### src/rtl/sqrt_rr_scheduler_pkg.sv
// Shared types for the sqrt scheduler: tagged direction records, operand width defines, FSM states.
// WIDTH/Q_BITS may be overridden on the command line before this file is compiled.
`ifndef WIDTH
`define WIDTH 32
`endif
`ifndef Q_BITS
`define Q_BITS 16
`endif

package sqrt_rr_scheduler_pkg;

  localparam int TD_TAG_W = 64;

  typedef struct packed {
    logic [TD_TAG_W-1:0] tag;
    logic [`WIDTH-1:0]   dir_x;
    logic [`WIDTH-1:0]   dir_y;
  } TaggedDirection;

  typedef struct packed {
    TaggedDirection    td;
    logic [`WIDTH-1:0] len;
  } TaggedDirection_len;

  typedef enum logic {
    ST_RUN   = 1'b0,
    ST_DRAIN = 1'b1
  } sched_state_e;

endpackage

### src/rtl/sqrt_rr_scheduler_id_fifo.sv
// In-order FIFO of requester IDs, one entry per operation outstanding in the sqrt unit.
// Head is combinational so a returning result can be routed in the cycle it arrives.
module sched_id_fifo #(
  parameter int DEPTH = 32,
  parameter int ID_W  = 2
) (
  input  logic            clk,
  input  logic            reset,
  input  logic            i_push,
  input  logic [ID_W-1:0] i_push_id,
  input  logic            i_pop,
  output logic [ID_W-1:0] o_head_id,
  output logic            o_empty
);

  localparam int            AW   = (DEPTH > 1) ? $clog2(DEPTH) : 1;
  localparam int            CW   = $clog2(DEPTH + 1);
  localparam logic [AW-1:0] LAST = AW'(DEPTH - 1);

  logic [ID_W-1:0] r_mem [DEPTH];
  logic [AW-1:0]   r_wr_ptr;
  logic [AW-1:0]   r_rd_ptr;
  logic [CW-1:0]   r_count;
  logic            w_full;
  logic            w_push;
  logic            w_pop;

  assign o_empty   = (r_count == '0);
  assign w_full    = (r_count == CW'(DEPTH));
  assign w_push    = i_push && !w_full;
  assign w_pop     = i_pop && !o_empty;
  assign o_head_id = r_mem[r_rd_ptr];

  always_ff @(posedge clk) begin
    if (w_push) r_mem[r_wr_ptr] <= i_push_id;
  end

  always_ff @(posedge clk) begin
    if (reset) begin
      r_wr_ptr <= '0;
      r_rd_ptr <= '0;
      r_count  <= '0;
    end else begin
      if (w_push) r_wr_ptr <= (r_wr_ptr == LAST) ? '0 : r_wr_ptr + AW'(1);
      if (w_pop)  r_rd_ptr <= (r_rd_ptr == LAST) ? '0 : r_rd_ptr + AW'(1);
      case ({w_push, w_pop})
        2'b10:   r_count <= r_count + CW'(1);
        2'b01:   r_count <= r_count - CW'(1);
        default: r_count <= r_count;
      endcase
    end
  end

endmodule

### src/rtl/sqrt_rr_scheduler.sv
// Round-robin share of one sqrt unit among NUM_REQ requesters; issue registered one cycle after handshake,
// results routed back combinationally. Define SQRT_SCHED_STATS_EN to add stat_issued/stat_stall counters.
module sqrt_rr_scheduler
  import sqrt_rr_scheduler_pkg::*;
#(
  parameter int NUM_REQ      = 4,
  parameter int WIDTH        = `WIDTH,
  parameter int TAG_SIZE     = 64,
  parameter int MAX_INFLIGHT = 32
) (
  input  logic                              clk,
  input  logic                              reset,
  input  logic [NUM_REQ-1:0]                req_valid,
  output logic [NUM_REQ-1:0]                req_ready,
  input  logic [NUM_REQ-1:0][WIDTH-1:0]     req_x,
  input  TaggedDirection [NUM_REQ-1:0]      req_td,
  output logic                              sq_start,
  output logic [WIDTH-1:0]                  sq_x,
  output TaggedDirection                    sq_td,
  input  logic                              sq_valid,
  input  TaggedDirection_len                sq_tdl,
  output logic [NUM_REQ-1:0]                rsp_valid,
  output TaggedDirection_len                rsp_tdl,
  input  logic                              flush,
  output logic                              flush_done,
  output logic [$clog2(MAX_INFLIGHT+1)-1:0] inflight
`ifdef SQRT_SCHED_STATS_EN
  ,
  output logic [31:0]                       stat_issued,
  output logic [31:0]                       stat_stall
`endif
);

  localparam int               ID_W  = (NUM_REQ > 1) ? $clog2(NUM_REQ) : 1;
  localparam int               CNT_W = $clog2(MAX_INFLIGHT + 1);
  localparam logic [CNT_W:0]   MAX_C = (CNT_W + 1)'(MAX_INFLIGHT);

  if (TAG_SIZE != TD_TAG_W || WIDTH != `WIDTH) begin : g_param_mismatch
    $error("TAG_SIZE/WIDTH must match the shared TaggedDirection layout");
  end

  sched_state_e     r_state;
  sched_state_e     w_state_nxt;
  logic [ID_W-1:0]  r_last_grant;
  logic [ID_W-1:0]  w_win;
  logic [ID_W-1:0]  w_idx;
  logic             w_any_vld;
  logic             w_can_grant;
  logic             w_xfer;
  logic [CNT_W:0]   w_committed;
  logic             r_sq_start;
  logic [WIDTH-1:0] r_sq_x;
  TaggedDirection   r_sq_td;
  logic [ID_W-1:0]  r_sq_id;
  logic [CNT_W-1:0] r_inflight;
  logic             w_fifo_empty;
  logic [ID_W-1:0]  w_head_id;
  logic             w_pop;

  // Walk downward so the lowest offset after last_grant wins; offset NUM_REQ is last_grant itself.
  always_comb begin
    w_win     = r_last_grant;
    w_idx     = '0;
    w_any_vld = 1'b0;
    for (int k = NUM_REQ; k >= 1; k--) begin
      w_idx = ID_W'((int'(r_last_grant) + k) % NUM_REQ);
      if (req_valid[w_idx]) begin
        w_win     = w_idx;
        w_any_vld = 1'b1;
      end
    end
  end

  // A registered-but-not-yet-counted issue still occupies a credit.
  assign w_committed = {1'b0, r_inflight} + {{CNT_W{1'b0}}, r_sq_start};
  assign w_can_grant = !reset && (r_state == ST_RUN) && (w_committed < MAX_C);
  assign w_xfer      = w_can_grant && w_any_vld;
  assign req_ready   = w_xfer ? (NUM_REQ'(1) << w_win) : '0;

  always_ff @(posedge clk) begin
    if (reset) begin
      r_last_grant <= ID_W'(NUM_REQ - 1);
      r_sq_start   <= 1'b0;
      r_sq_x       <= '0;
      r_sq_td      <= '0;
      r_sq_id      <= '0;
      r_inflight   <= '0;
    end else begin
      r_sq_start <= w_xfer;
      if (w_xfer) begin
        r_last_grant <= w_win;
        r_sq_x       <= req_x[w_win];
        r_sq_td      <= req_td[w_win];
        r_sq_id      <= w_win;
      end
      case ({r_sq_start, w_pop})
        2'b10:   r_inflight <= r_inflight + CNT_W'(1);
        2'b01:   r_inflight <= r_inflight - CNT_W'(1);
        default: r_inflight <= r_inflight;
      endcase
    end
  end

  sched_id_fifo #(
    .DEPTH (MAX_INFLIGHT),
    .ID_W  (ID_W)
  ) u_id_fifo (
    .clk       (clk),
    .reset     (reset),
    .i_push    (r_sq_start),
    .i_push_id (r_sq_id),
    .i_pop     (w_pop),
    .o_head_id (w_head_id),
    .o_empty   (w_fifo_empty)
  );

  // Stray results with nothing outstanding are dropped here.
  assign w_pop     = sq_valid && !w_fifo_empty && !reset;
  assign rsp_valid = w_pop ? (NUM_REQ'(1) << w_head_id) : '0;
  assign rsp_tdl   = w_pop ? sq_tdl : '0;

  assign sq_start  = r_sq_start && !reset;
  assign sq_x      = reset ? '0 : r_sq_x;
  assign sq_td     = reset ? '0 : r_sq_td;
  assign inflight  = r_inflight;

  always_ff @(posedge clk) begin
    if (reset) r_state <= ST_RUN;
    else       r_state <= w_state_nxt;
  end

  always_comb begin
    w_state_nxt = r_state;
    flush_done  = 1'b0;
    case (r_state)
      ST_RUN: begin
        if (flush) w_state_nxt = ST_DRAIN;
      end
      ST_DRAIN: begin
        if (r_inflight == '0 && !r_sq_start) begin
          w_state_nxt = ST_RUN;
          flush_done  = !reset;
        end
      end
      default: w_state_nxt = ST_RUN;
    endcase
  end

`ifdef SQRT_SCHED_STATS_EN
  logic [31:0] r_stat_issued;
  logic [31:0] r_stat_stall;

  always_ff @(posedge clk) begin
    if (reset) begin
      r_stat_issued <= '0;
      r_stat_stall  <= '0;
    end else begin
      if (r_sq_start && r_stat_issued != '1)
        r_stat_issued <= r_stat_issued + 32'd1;
      if ((|req_valid) && !w_xfer && r_stat_stall != '1)
        r_stat_stall <= r_stat_stall + 32'd1;
    end
  end

  assign stat_issued = r_stat_issued;
  assign stat_stall  = r_stat_stall;
`endif

endmodule

### config.mk
export PLATFORM = asap7
export DESIGN_NAME = sqrt_rr_scheduler
export DESIGN_NICKNAME = d
export VERILOG_FILES = /design/src/rtl/sqrt_rr_scheduler_pkg.sv /design/src/rtl/sqrt_rr_scheduler_id_fifo.sv /design/src/rtl/sqrt_rr_scheduler.sv
export SDC_FILE = /design/constraint.sdc
export NUM_CORES = 1
export LEC_CHECK = 0
export BUFFER_PORTS_ARGS = -buffer_cell BUFx2_ASAP7_75t_R
export CORE_AREA = 1 1 38.2 38.4
export CORNER = BC
export DETAILED_ROUTE_END_ITERATION = 16
export DIE_AREA = 0 0 39.2 39.4
export SETUP_SLACK_MARGIN = 50.0
export SLEW_MARGIN = 0
export SYNTH_ARGS = -nofsm -noshare
export SYNTH_HDL_FRONTEND = slang
export SYNTH_SLANG_ARGS = --single-unit
### constraint.sdc
# times in ps, capacitances in fF
create_clock -name clk -period 710 [get_ports clk]
set_clock_uncertainty 10 [all_clocks]
set_input_delay 35.5 -clock clk [delete_from_list [all_inputs] [get_ports clk]]
set_output_delay 35.5 -clock clk [all_outputs]
set_load 0.5 [all_outputs]
==> flow_summary.toml, run 1 <==
[grt]
grtUsageTotal_pct = 10.9
grt_max_degree = 176
grt_overflow = 0
first_global_vias = 27000
grt_pass1_wl_um = 19500

[route]
wl_m2_um = 4400
drt-vias-per-instance = 7.10
post_drt_wl_per_cell_um = 3.58
highest_layer = "M7"
wl_m3_um = 5940
ant_nets = 0
drt_iter0_markers = 680
drt-pass1-iter-count = 4
drt-total-wl_um = 14700
drc = 0
via_count = 29200
wl_m4_um = 2350

[worst_setup_path]
worstSetupEndpointType = "output pin"
start_kind = "flop"
critPathRequiredTime_ps = 665
cp_data_arrival_time_ps = 556
r2r_end = "r_sq_x[22]"
critical_path_peak_fanout = 68
r2r_slack_ps = 166
path_class = "reg2out"
r2r-start = "r_last_grant[0]"
rr_worst_depth = 7

[sta]
min_period_over_period_pct = 84.7
hold_violations = 0
setup_viol = 0
rsz0062_at_grt = "false"
maxSlewHeadroom_pct = 0.899
period_needed_ps = 601
max_freq_ghz = 1.66
slew_violations = 0
tns_ps = 0
worst_pin_slew_ps = 317

[finish]
drive_above_1_share_pct = 74.3
layout.nets = 4563
syn_to_final_growth_pct = 54.9
diodes = 0
fill_cells = 6283

[place]
place_hpwl_um = 12100
port_buffers = 1143
place_congestion = 0.636

[hold_path]
holdPathEnd = "u_id_fifo.r_count[5]"
hold_start = "sq_valid"
holdCritPathClass = "in2reg"
hold_path_depth = 5

[yosys]
yosysMostFrequentCell = "AND2x2"
yosysWarnings = 1
synthDistinctLibCells = 36
synth_seq_cells = 257
syn_nets = 2894
synth_area_per_cell_um2 = 0.121
yosysTopAreaCell = "DFFHQNx1"
synthTopCellsByCount = "AND2x2, DFFHQNx1, BUFx2"
syn_area_um2 = 252
synth.top_cell.area_share_pct = 29.8
yosys_most_used_dff = "DFFHQNx1"
synth_area_leaders = "DFFHQNx1, AND2x2, NOR2x1"
syn_inst = 2084
yosysSeqAreaShare_pct = 29.8
ys_async_sr_fraction_pct = 0

[clock_network]
clk_pin_slew_ps = 13
clk_latency_ps = 73
clock-sinks = 257
ctsRootBufferMaster = "BUFx8"
cts_max_path_buffers = 3
cts_resized = 0
cts_tree = "done"
htree_levels = 1
numCtsBuffers = 17

[floorplanning]
dieWidth_um = 39.2
ioPinCount = 1144
die_height_um = 39.4
rows = 138
core_region_area_mm2 = 0.00138
start_util_pct = 18.2
die_area_mm2 = 0.00154

[pwr]
vdd_drop_max_mv = 2.23
p_per_area_mw_per_mm2 = 7110
p_leak_nw = 257
power.total_w = 0.00277

[job]
cap_violations = 0

[status]
status = "finished clean"
## state kept, by name, indices dropped and copies added, names as in the netlist, named ones only
register / cells
u_id_fifo.r_wr_ptr: 5
u_id_fifo.r_rd_ptr: 5
r_state: 1
inflight: 6
r_sq_td: 128
u_id_fifo.r_count: 6
u_id_fifo.r_mem: 64
r_sq_start: 1
r_sq_id: 2
r_last_grant: 2
r_sq_x: 32
## repair_timing
| action | in CTS | in global routing |
|---|---|---|
| setup buffers | 0 | 0 |
| hold buffers | 686 | 0 |
| endpoints found under the hold margin | 162 | 0 |
## where the power goes
| group | internal (W) | switching, W |
|---|---|---|
| Combinational | 0.000836 | 0.000596 |
| Sequential | 0.000779 | 0.0000829 |
| Clock | 0.000254 | 0.000224 |
## metal layers
layer / GRT usage, % / vias to the layer above
M4: 6.53 / 739
M5: 8.85 / 18
M2: 20.1 / 15100
M3: 19.1 / 2673
M6: 0.00798 / 6
M1: - / 10700
M7: 0 / -
## cells in the final DEF (no fill, tap or decap), drive strengths merged
cell and count:
AND2 567, AND3 55, AND4 8, AND5 1, AO21 91, AO22 67, AO221 67, AO32 5
AO33 4, AOI21 37, AOI211 4, AOI22 1, BUF 1877, CKINVDC 3, DFFHQN 257, FA 2
INV 54, NAND2 101, NAND3 1, NOR2 183, NOR3 2, OA21 135, OA211 90, OA31 1
OA33 94, OAI21 12, OR2 5, OR3 14, OR4 11, OR5 3, XNOR2 9, XOR2 2
## kinds of logic (layout without fill, tap and decap cells)
| logic type | Yosys count | count (layout) | synth area share, % |
|---|---|---|---|
| and+or+nand+nor | 951 | 951 | 33.5 |
| AOI/OAI and AO/OA | 608 | 608 | 28.8 |
| DFF | 257 | 257 | 29.8 |
| buffers and inverters | 255 | 1934 | 7.12 |
| xor gates and xnor gates | 11 | 11 | 0.701 |
| adders and majority gates | 2 | 2 | 0.162 |
## layout make-up
type	instances	area, um^2	area share [%]
multi-input combinational	1572	159	40.8
tap	346	10.1	2.59
timing repair buffer	1853	136	34.9
inverter	52	2.29	0.587
clock buffer	24	6.30	1.62
clock inverter	5	1.17	0.299
sequential	257	74.9	19.2
## worst max-delay path, cell delays in order (launching register included)
cell and delay [ps]:
DFFHQNx1 50, NAND2x1 10, OA211x2 83, OAI21x1 134, NOR2x2 116, BUFx2 44
## stage by stage
step	util [%]	std cells	instance area (um^2)	setup WS, ps	hold WS, ps
finish	28.2	4109	390	109	9.03
global route	28.2	4109	390	95.0	3.76
CTS	28.1	4108	390	122	0.0741
detailed placement	24.0	3393	332	200	26.1
global placement	24.0	3393	332	202	25.9
floorplan	-	2084	252	409	24.7
## worst max-delay path by stage
stage / depth (start not counted) / endpoint / slack [ps] / start
after global placement: 6 / req_ready[0] / 202 / req_valid[3]
after global routing: 5 / req_ready[0] / 95 / r_last_grant[0]
after detailed placement: 6 / req_ready[0] / 200 / req_valid[3]
after floorplan: 9 / inflight[2] / 409 / u_id_fifo.r_count[3]
final: 5 / req_ready[0] / 109 / r_last_grant[0]
after CTS: 5 / req_ready[0] / 122 / r_last_grant[0]
Power figures use the tool's default switching activity.
==> run 2, diff against run 1 <==
- CORE_AREA: 1 1 38.2 38.4 -> 1 1 38.3 38.5
- DIE_AREA: 0 0 39.2 39.4 -> 0 0 39.3 39.5
- clock period: 710 -> 607 ps (I/O delays scaled with it)
==> run 2 against run 1 <==
Total power grew 21%. Hold slack better by 0.20 ps. Final cell count grew 2.9%. Utilization is 0.51 points higher. Critical path type unchanged. Die area is 0.51% higher. Critical endpoint is now req_ready[1].
==> flow_summary.toml, run 2 (synthesis gave the netlist of run 1 again) <==
[worst_setup_path]
slowest_stage = "OA21x2"
cp_common_cell = "BUFx3"
cp_data_arrival_time_ps = 450
path_cells = "NAND2x1, OA211x2, BUFx3, OA21x2, NOR2x1, BUFx3, BUFx2"
worstSetupEndpointType = "output pin"
rr_worst_depth = 9
critical_path_peak_fanout = 67
cpPeakStageDelay_ps = 78
start_kind = "flop"
path_class = "reg2out"
critPathRequiredTime_ps = 567

[floorplanning]
rows = 138
die_height_um = 39.5
dieWidth_um = 39.3
ioPinCount = 1144
core_region_area_mm2 = 0.00139
die_area_mm2 = 0.00155
start_util_pct = 18.1

[sta]
maxSlewHeadroom_pct = 16.1
setup_viol = 0
hold_violations = 0
min_period_over_period_pct = 80.7
slew_violations = 0
rsz0062_at_grt = "false"
worst_pin_slew_ps = 268
period_needed_ps = 490
max_freq_ghz = 2.04
tns_ps = 0

[clock_network]
cts_resized = 0
ctsRootBufferMaster = "BUFx8"
clk_latency_ps = 72
cts_tree = "done"
hold_buffers = 687
clk_pin_slew_ps = 18
htree_levels = 1
cts_max_path_buffers = 3
clock-sinks = 257
cts_setup_buffers = 0
numCtsBuffers = 17

[place]
place_congestion = 0.632
dpl_cell_area_um2 = 333
place_hpwl_um = 11800
port_buffers = 1143

[pwr]
p_per_area_mw_per_mm2 = 8400
vdd_drop_max_mv = 2.81
p_leak_nw = 263

[grt]
gr-max-usage-layer = "M2"
first_global_vias = 27100
grt_use_m3_pct = 19.1
grt_max_degree = 153
grt_overflow = 0
use_m4_pct = 7.29
use_m2_pct = 19.4
grt_pass1_wl_um = 19100
grtUsageTotal_pct = 10.6

[finish]
largestRegisters = "r_sq_td (128), u_id_fifo.r_mem (64), r_sq_x (32)"
mostFrequentLayoutCells = "BUFx2, AND2x2, DFFHQNx1"
largest_reg_flops = 128
multiInputGateArea_um2 = 159
layout_commonest_cell = "BUFx2"
drive_above_1_share_pct = 75.1
layout.nets = 4683
register_area_um2 = 74.9
fin_area_um2 = 398
syn_to_final_growth_pct = 58.2
diodes = 0
top_register = "r_sq_td"
fill_cells = 6466

[route]
drt-total-wl_um = 14500
drt-pass1-iter-count = 6
drc = 0
drt_iter0_markers = 679
ant_nets = 0
post_drt_wl_per_cell_um = 3.43
drt-vias-per-instance = 7.00
via_count = 29600

[hold_path]
holdCritPathClass = "in2reg"
hold_path_depth = 6

[job]
cap_violations = 0

[status]
status = "finished clean"
[run 2: changes by cell type in the layout (fill, tap and decap cells not counted), moves of 2 or more]
| cell | change |
|---|---|
| BUFx2 | +113 |
| INVx6 | +3 |
| BUFx3 | +7 |
| INVx8 | +2 |
| INVx5 | +2 |
| CKINVDCx6p67 | -2 |
[run 2: power by group]
group	switching [W]	leakage, nW	internal, W
logic	0.000725	217	0.00103
registers	0.0000958	38.8	0.000911
clock network	0.000276	7.02	0.000304
total	0.00110	263	0.00225
[run 2: layout make-up]
type                       instances  area share (%)
inverter                          52           0.575
clock inverter                     8           0.231
clock buffer                      21            1.57
multi-input combinational       1572            39.9
timing repair buffer            1973            36.3
sequential                       257            18.8
tap                              346            2.53
[run 2: worst paths after layout]
kind,startpoint,endpoint,slack (ps)
max,r_last_grant[0],req_ready[1],117
min,req_td[106],r_sq_td[106],9
max reg2reg,r_sq_start,r_sq_td[56],154
min reg2reg,u_id_fifo.r_mem[8][0],u_id_fifo.r_mem[8][0],26
[run 2: worst max-delay path: cells and delay by family (launching register included)]
family                 cells  cell delay, ps
AO/OA/AOI/OAI              2             102
AND/OR/NAND/NOR            2              43
buffers and inverters      3             112
flip-flops                 1              48
[run 2: layer usage]
layer	share of wire (%)	up-vias	routed length, um
M1	-	10900	-
M2	30	15300	4390
M3	42	2655	6030
M4	17	729	2470
M5	11	6	1620
M6	0.034	4	5
M7	0	-	0
[run 2: through the flow]
stage | setup slack, ps | power [W] | hold slack (ps) | utilization [%] | cells
floorplan | 306 | 0.00201 | 23.4 | - | 2084
global placement | 196 | 0.00244 | 25.8 | 24.0 | 3399
detailed placement | 188 | 0.00245 | 26.1 | 24.0 | 3399
CTS | 130 | 0.00330 | -34.1 | 28.1 | 4115
global route | 94.7 | 0.00345 | 4.50 | 28.7 | 4229
finish | 117 | 0.00334 | 9.24 | 28.7 | 4229
==> run 3, diff against run 2 <==
- ABC_AREA: not set -> 1
- CORE_AREA: 1 1 38.3 38.5 -> 1 1 38.6 38.8
- DIE_AREA: 0 0 39.3 39.5 -> 0 0 39.6 39.8
- clock period: 607 -> 500 ps (I/O delays scaled with it)
==> run 3 against run 2 <==
Hold slack lost 6.0 ps. Register-to-register slack lost 77 ps. Critical endpoint is now r_sq_td[113]. Clock power grew 33%. Flip-flop and latch count is the same. Sequential share of layout area shrank 4.0 points. Largest cell class is now non-clock buffers. Setup slack lost 40 ps.
==> flow_summary.toml, run 3 <==
[status]
status = "finished clean"

[finish]
top_register = "r_sq_td"
fin_area_um2 = 504
syn_to_final_growth_pct = 67.8
layout.cells.non_filler = 5614
mostFrequentLayoutCells = "BUFx2, NOR2x1, AND2x2"
largest_reg_flops = 128
layout.nets = 6065
layout_commonest_cell = "BUFx2"
fill_cells = 6381
register_area_um2 = 75.0
multiInputGateArea_um2 = 198
diodes = 0
drive_above_1_share_pct = 60.6
largestRegisters = "r_sq_td (128), u_id_fifo.r_mem (64), r_sq_x (32)"

[sta]
tns_ps = 0
max_freq_ghz = 2.37
period_needed_ps = 423
slew_violations = 0
setup_viol = 0
maxSlewHeadroom_pct = 20.9
worst_pin_slew_ps = 253
fin_ws_ps = 77.2
min_period_over_period_pct = 84.6
rsz0062_at_grt = "false"
hold_violations = 0

[clock_network]
clock-sinks = 257
numCtsBuffers = 18
htree_levels = 1
cts_max_path_buffers = 3
cts_tree = "done"
ctsRootBufferMaster = "BUFx8"
clk_latency_ps = 75
clk_pin_slew_ps = 18

[yosys]
synthDistinctLibCells = 30
synthTopCellsByCount = "NOR2x1, AND2x2, NAND2x1"
yosysTopAreaCell = "DFFHQNx1"
yosysSeqAreaShare_pct = 25.0
synth.top_cell.area_share_pct = 25.0
synth_area_per_cell_um2 = 0.111
synth_seq_cells = 257
syn_inst = 2706
syn_area_um2 = 300
yosysWarnings = 1
yosysMostFrequentCell = "NOR2x1"
syn_nets = 3516
ys_async_sr_fraction_pct = 0
synth_area_leaders = "DFFHQNx1, NOR2x1, OAI21x1"
yosys_most_used_dff = "DFFHQNx1"

[pwr]
vdd_drop_max_mv = 8.49
p_leak_nw = 329
power.total_w = 0.00728
p_per_area_mw_per_mm2 = 14400

[floorplanning]
ioPinCount = 1144
start_util_pct = 21.3
die_height_um = 39.8
dieWidth_um = 39.6
die_area_mm2 = 0.00158
core_region_area_mm2 = 0.00141
rows = 139

[place]
dpl_cell_area_um2 = 384
place_hpwl_um = 11800
dp.cells = 4060
place_congestion = 0.698
port_buffers = 1143
place_worst_setup_slack_ps = 127

[grt]
first_global_vias = 30000
grt_pass1_wl_um = 19900
grtUsageTotal_pct = 10.7
grt_max_degree = 117
grt_overflow = 0

[route]
wl_m4_um = 2550
drc = 0
post_drt_wl_per_cell_um = 2.74
via_count = 35100
drt-vias-per-instance = 6.26
drt_iter0_markers = 345
wl_m3_um = 6520
ant_nets = 0
drt-pass1-iter-count = 4
drt-total-wl_um = 15400
wl_m2_um = 4880

[worst_setup_path]
cpPeakStageDelay_ps = 64
path_cells = "XOR2x2, INVx2, NAND2x1, OAI21x1, AOI21x1, XOR2x2, BUFx6f, BUFx3, OAI21x1, BUFx2, NOR2x1, BUFx2, OAI21x1, BUFx2, BUFx2, BUFx2"
path_class = "reg2reg"
rr_worst_depth = 16
critical_path_peak_fanout = 47
start_kind = "flop"
startpoint = "r_last_grant[0]"
cp_common_cell = "BUFx2"
worstSetupEndpointType = "flop"
r2r-start = "r_last_grant[0]"
r2r_slack_ps = 77
r2r_end = "r_sq_td[113]"
cp_data_arrival_time_ps = 478
critPathRequiredTime_ps = 555
slowest_stage = "DFFHQNx2"

[hold_path]
hold_start = "req_td[61]"
holdPathEnd = "r_sq_td[61]"
holdCritPathClass = "in2reg"
hold_path_depth = 7

[job]
cap_violations = 0
[run 3: cell count changes in the layout (fill, tap and decap cells not counted), moves of 87 or more]
cell and change:
OA211x2 -87, AND2x2 -238, OA33x2 -94, AOI21x1 +104, NAND3x1 +137, BUFx2 +720, NOR2x1 +284, NAND2x1 +216
INVx1 +224, OAI21x1 +252
[run 3: worst max path at each step]
| stage | end | slack [ps] | cells past startpoint |
|---|---|---|---|
| 3_3_place_gp | r_sq_td[113] | 127 | 11 |
| 4_1_cts | req_ready[0] | 53 | 9 |
| 3_5_place_dp | r_sq_td[88] | 127 | 11 |
| 6_report | r_sq_td[113] | 77 | 16 |
| 2_1_floorplan | r_sq_td[92] | 237 | 11 |
| 5_1_grt | req_ready[0] | 55 | 8 |
[run 3: per-layer routing]
metal  part of all wire (%)  GRT usage, %
M7                     0.12         0.113
M6                    0.039       0.00776
M5                      9.2          5.84
M4                       17          6.89
M3                       42          18.9
M2                       32          21.3
[run 3: repair_timing]
| action | 4_1_cts | 5_1_grt |
|---|---|---|
| cloned | 0 | 0 |
| endpoints found under the setup margin | 2 | 1 |
| setup buffers | 0 | 2 |
| gates resized for setup | 1 | 0 |
| hold buffers | 822 | 698 |
| pin swaps | 0 | 1 |
| endpoints found under the hold margin | 170 | 150 |
[run 3: critical path: cells and delay by family, from the launching register on]
family,cells,cell delay (ps)
buffers and inverters,8,149
xor gates and xnor gates,2,72
DFF,1,64
AOI/OAI and AO/OA,4,45
and+or+nand+nor,2,19
[run 3: layout make-up]
type	count	share of cell area (%)
clock buffer	26	1.45
tap	348	2.01
sequential	257	14.9
timing repair buffer	2720	39.8
clock inverter	5	0.205
inverter	280	2.45
multi-input combinational	1978	39.3
[run 3: kinds of logic after synthesis]
family                     after synthesis  share of synthesized area, %
buffers and inverters                  471                          9.17
DFF                                    257                          25.0
adders and majority gates                2                         0.136
AOI/OAI and AO/OA                      638                          23.0
xor gates and xnor gates                14                         0.748
and+or+nand+nor                       1324                          42.0
[run 3: metrics by stage]
stage / util, % / hold slack, ps
5_1_grt: 35.8 / -0.658
4_1_cts: 32.1 / -42.1
3_5_place_dp: 27.3 / 33.2
3_3_place_gp: 27.3 / 32.8
2_1_floorplan: - / 20.0
6_report: 35.8 / 3.23
[run 3: power breakdown]
part | internal, W | switching (W) | total, W
clock network | 0.000424 | 0.000346 | 0.000770
logic | 0.00250 | 0.00268 | 0.00518
registers | 0.00121 | 0.000124 | 0.00133
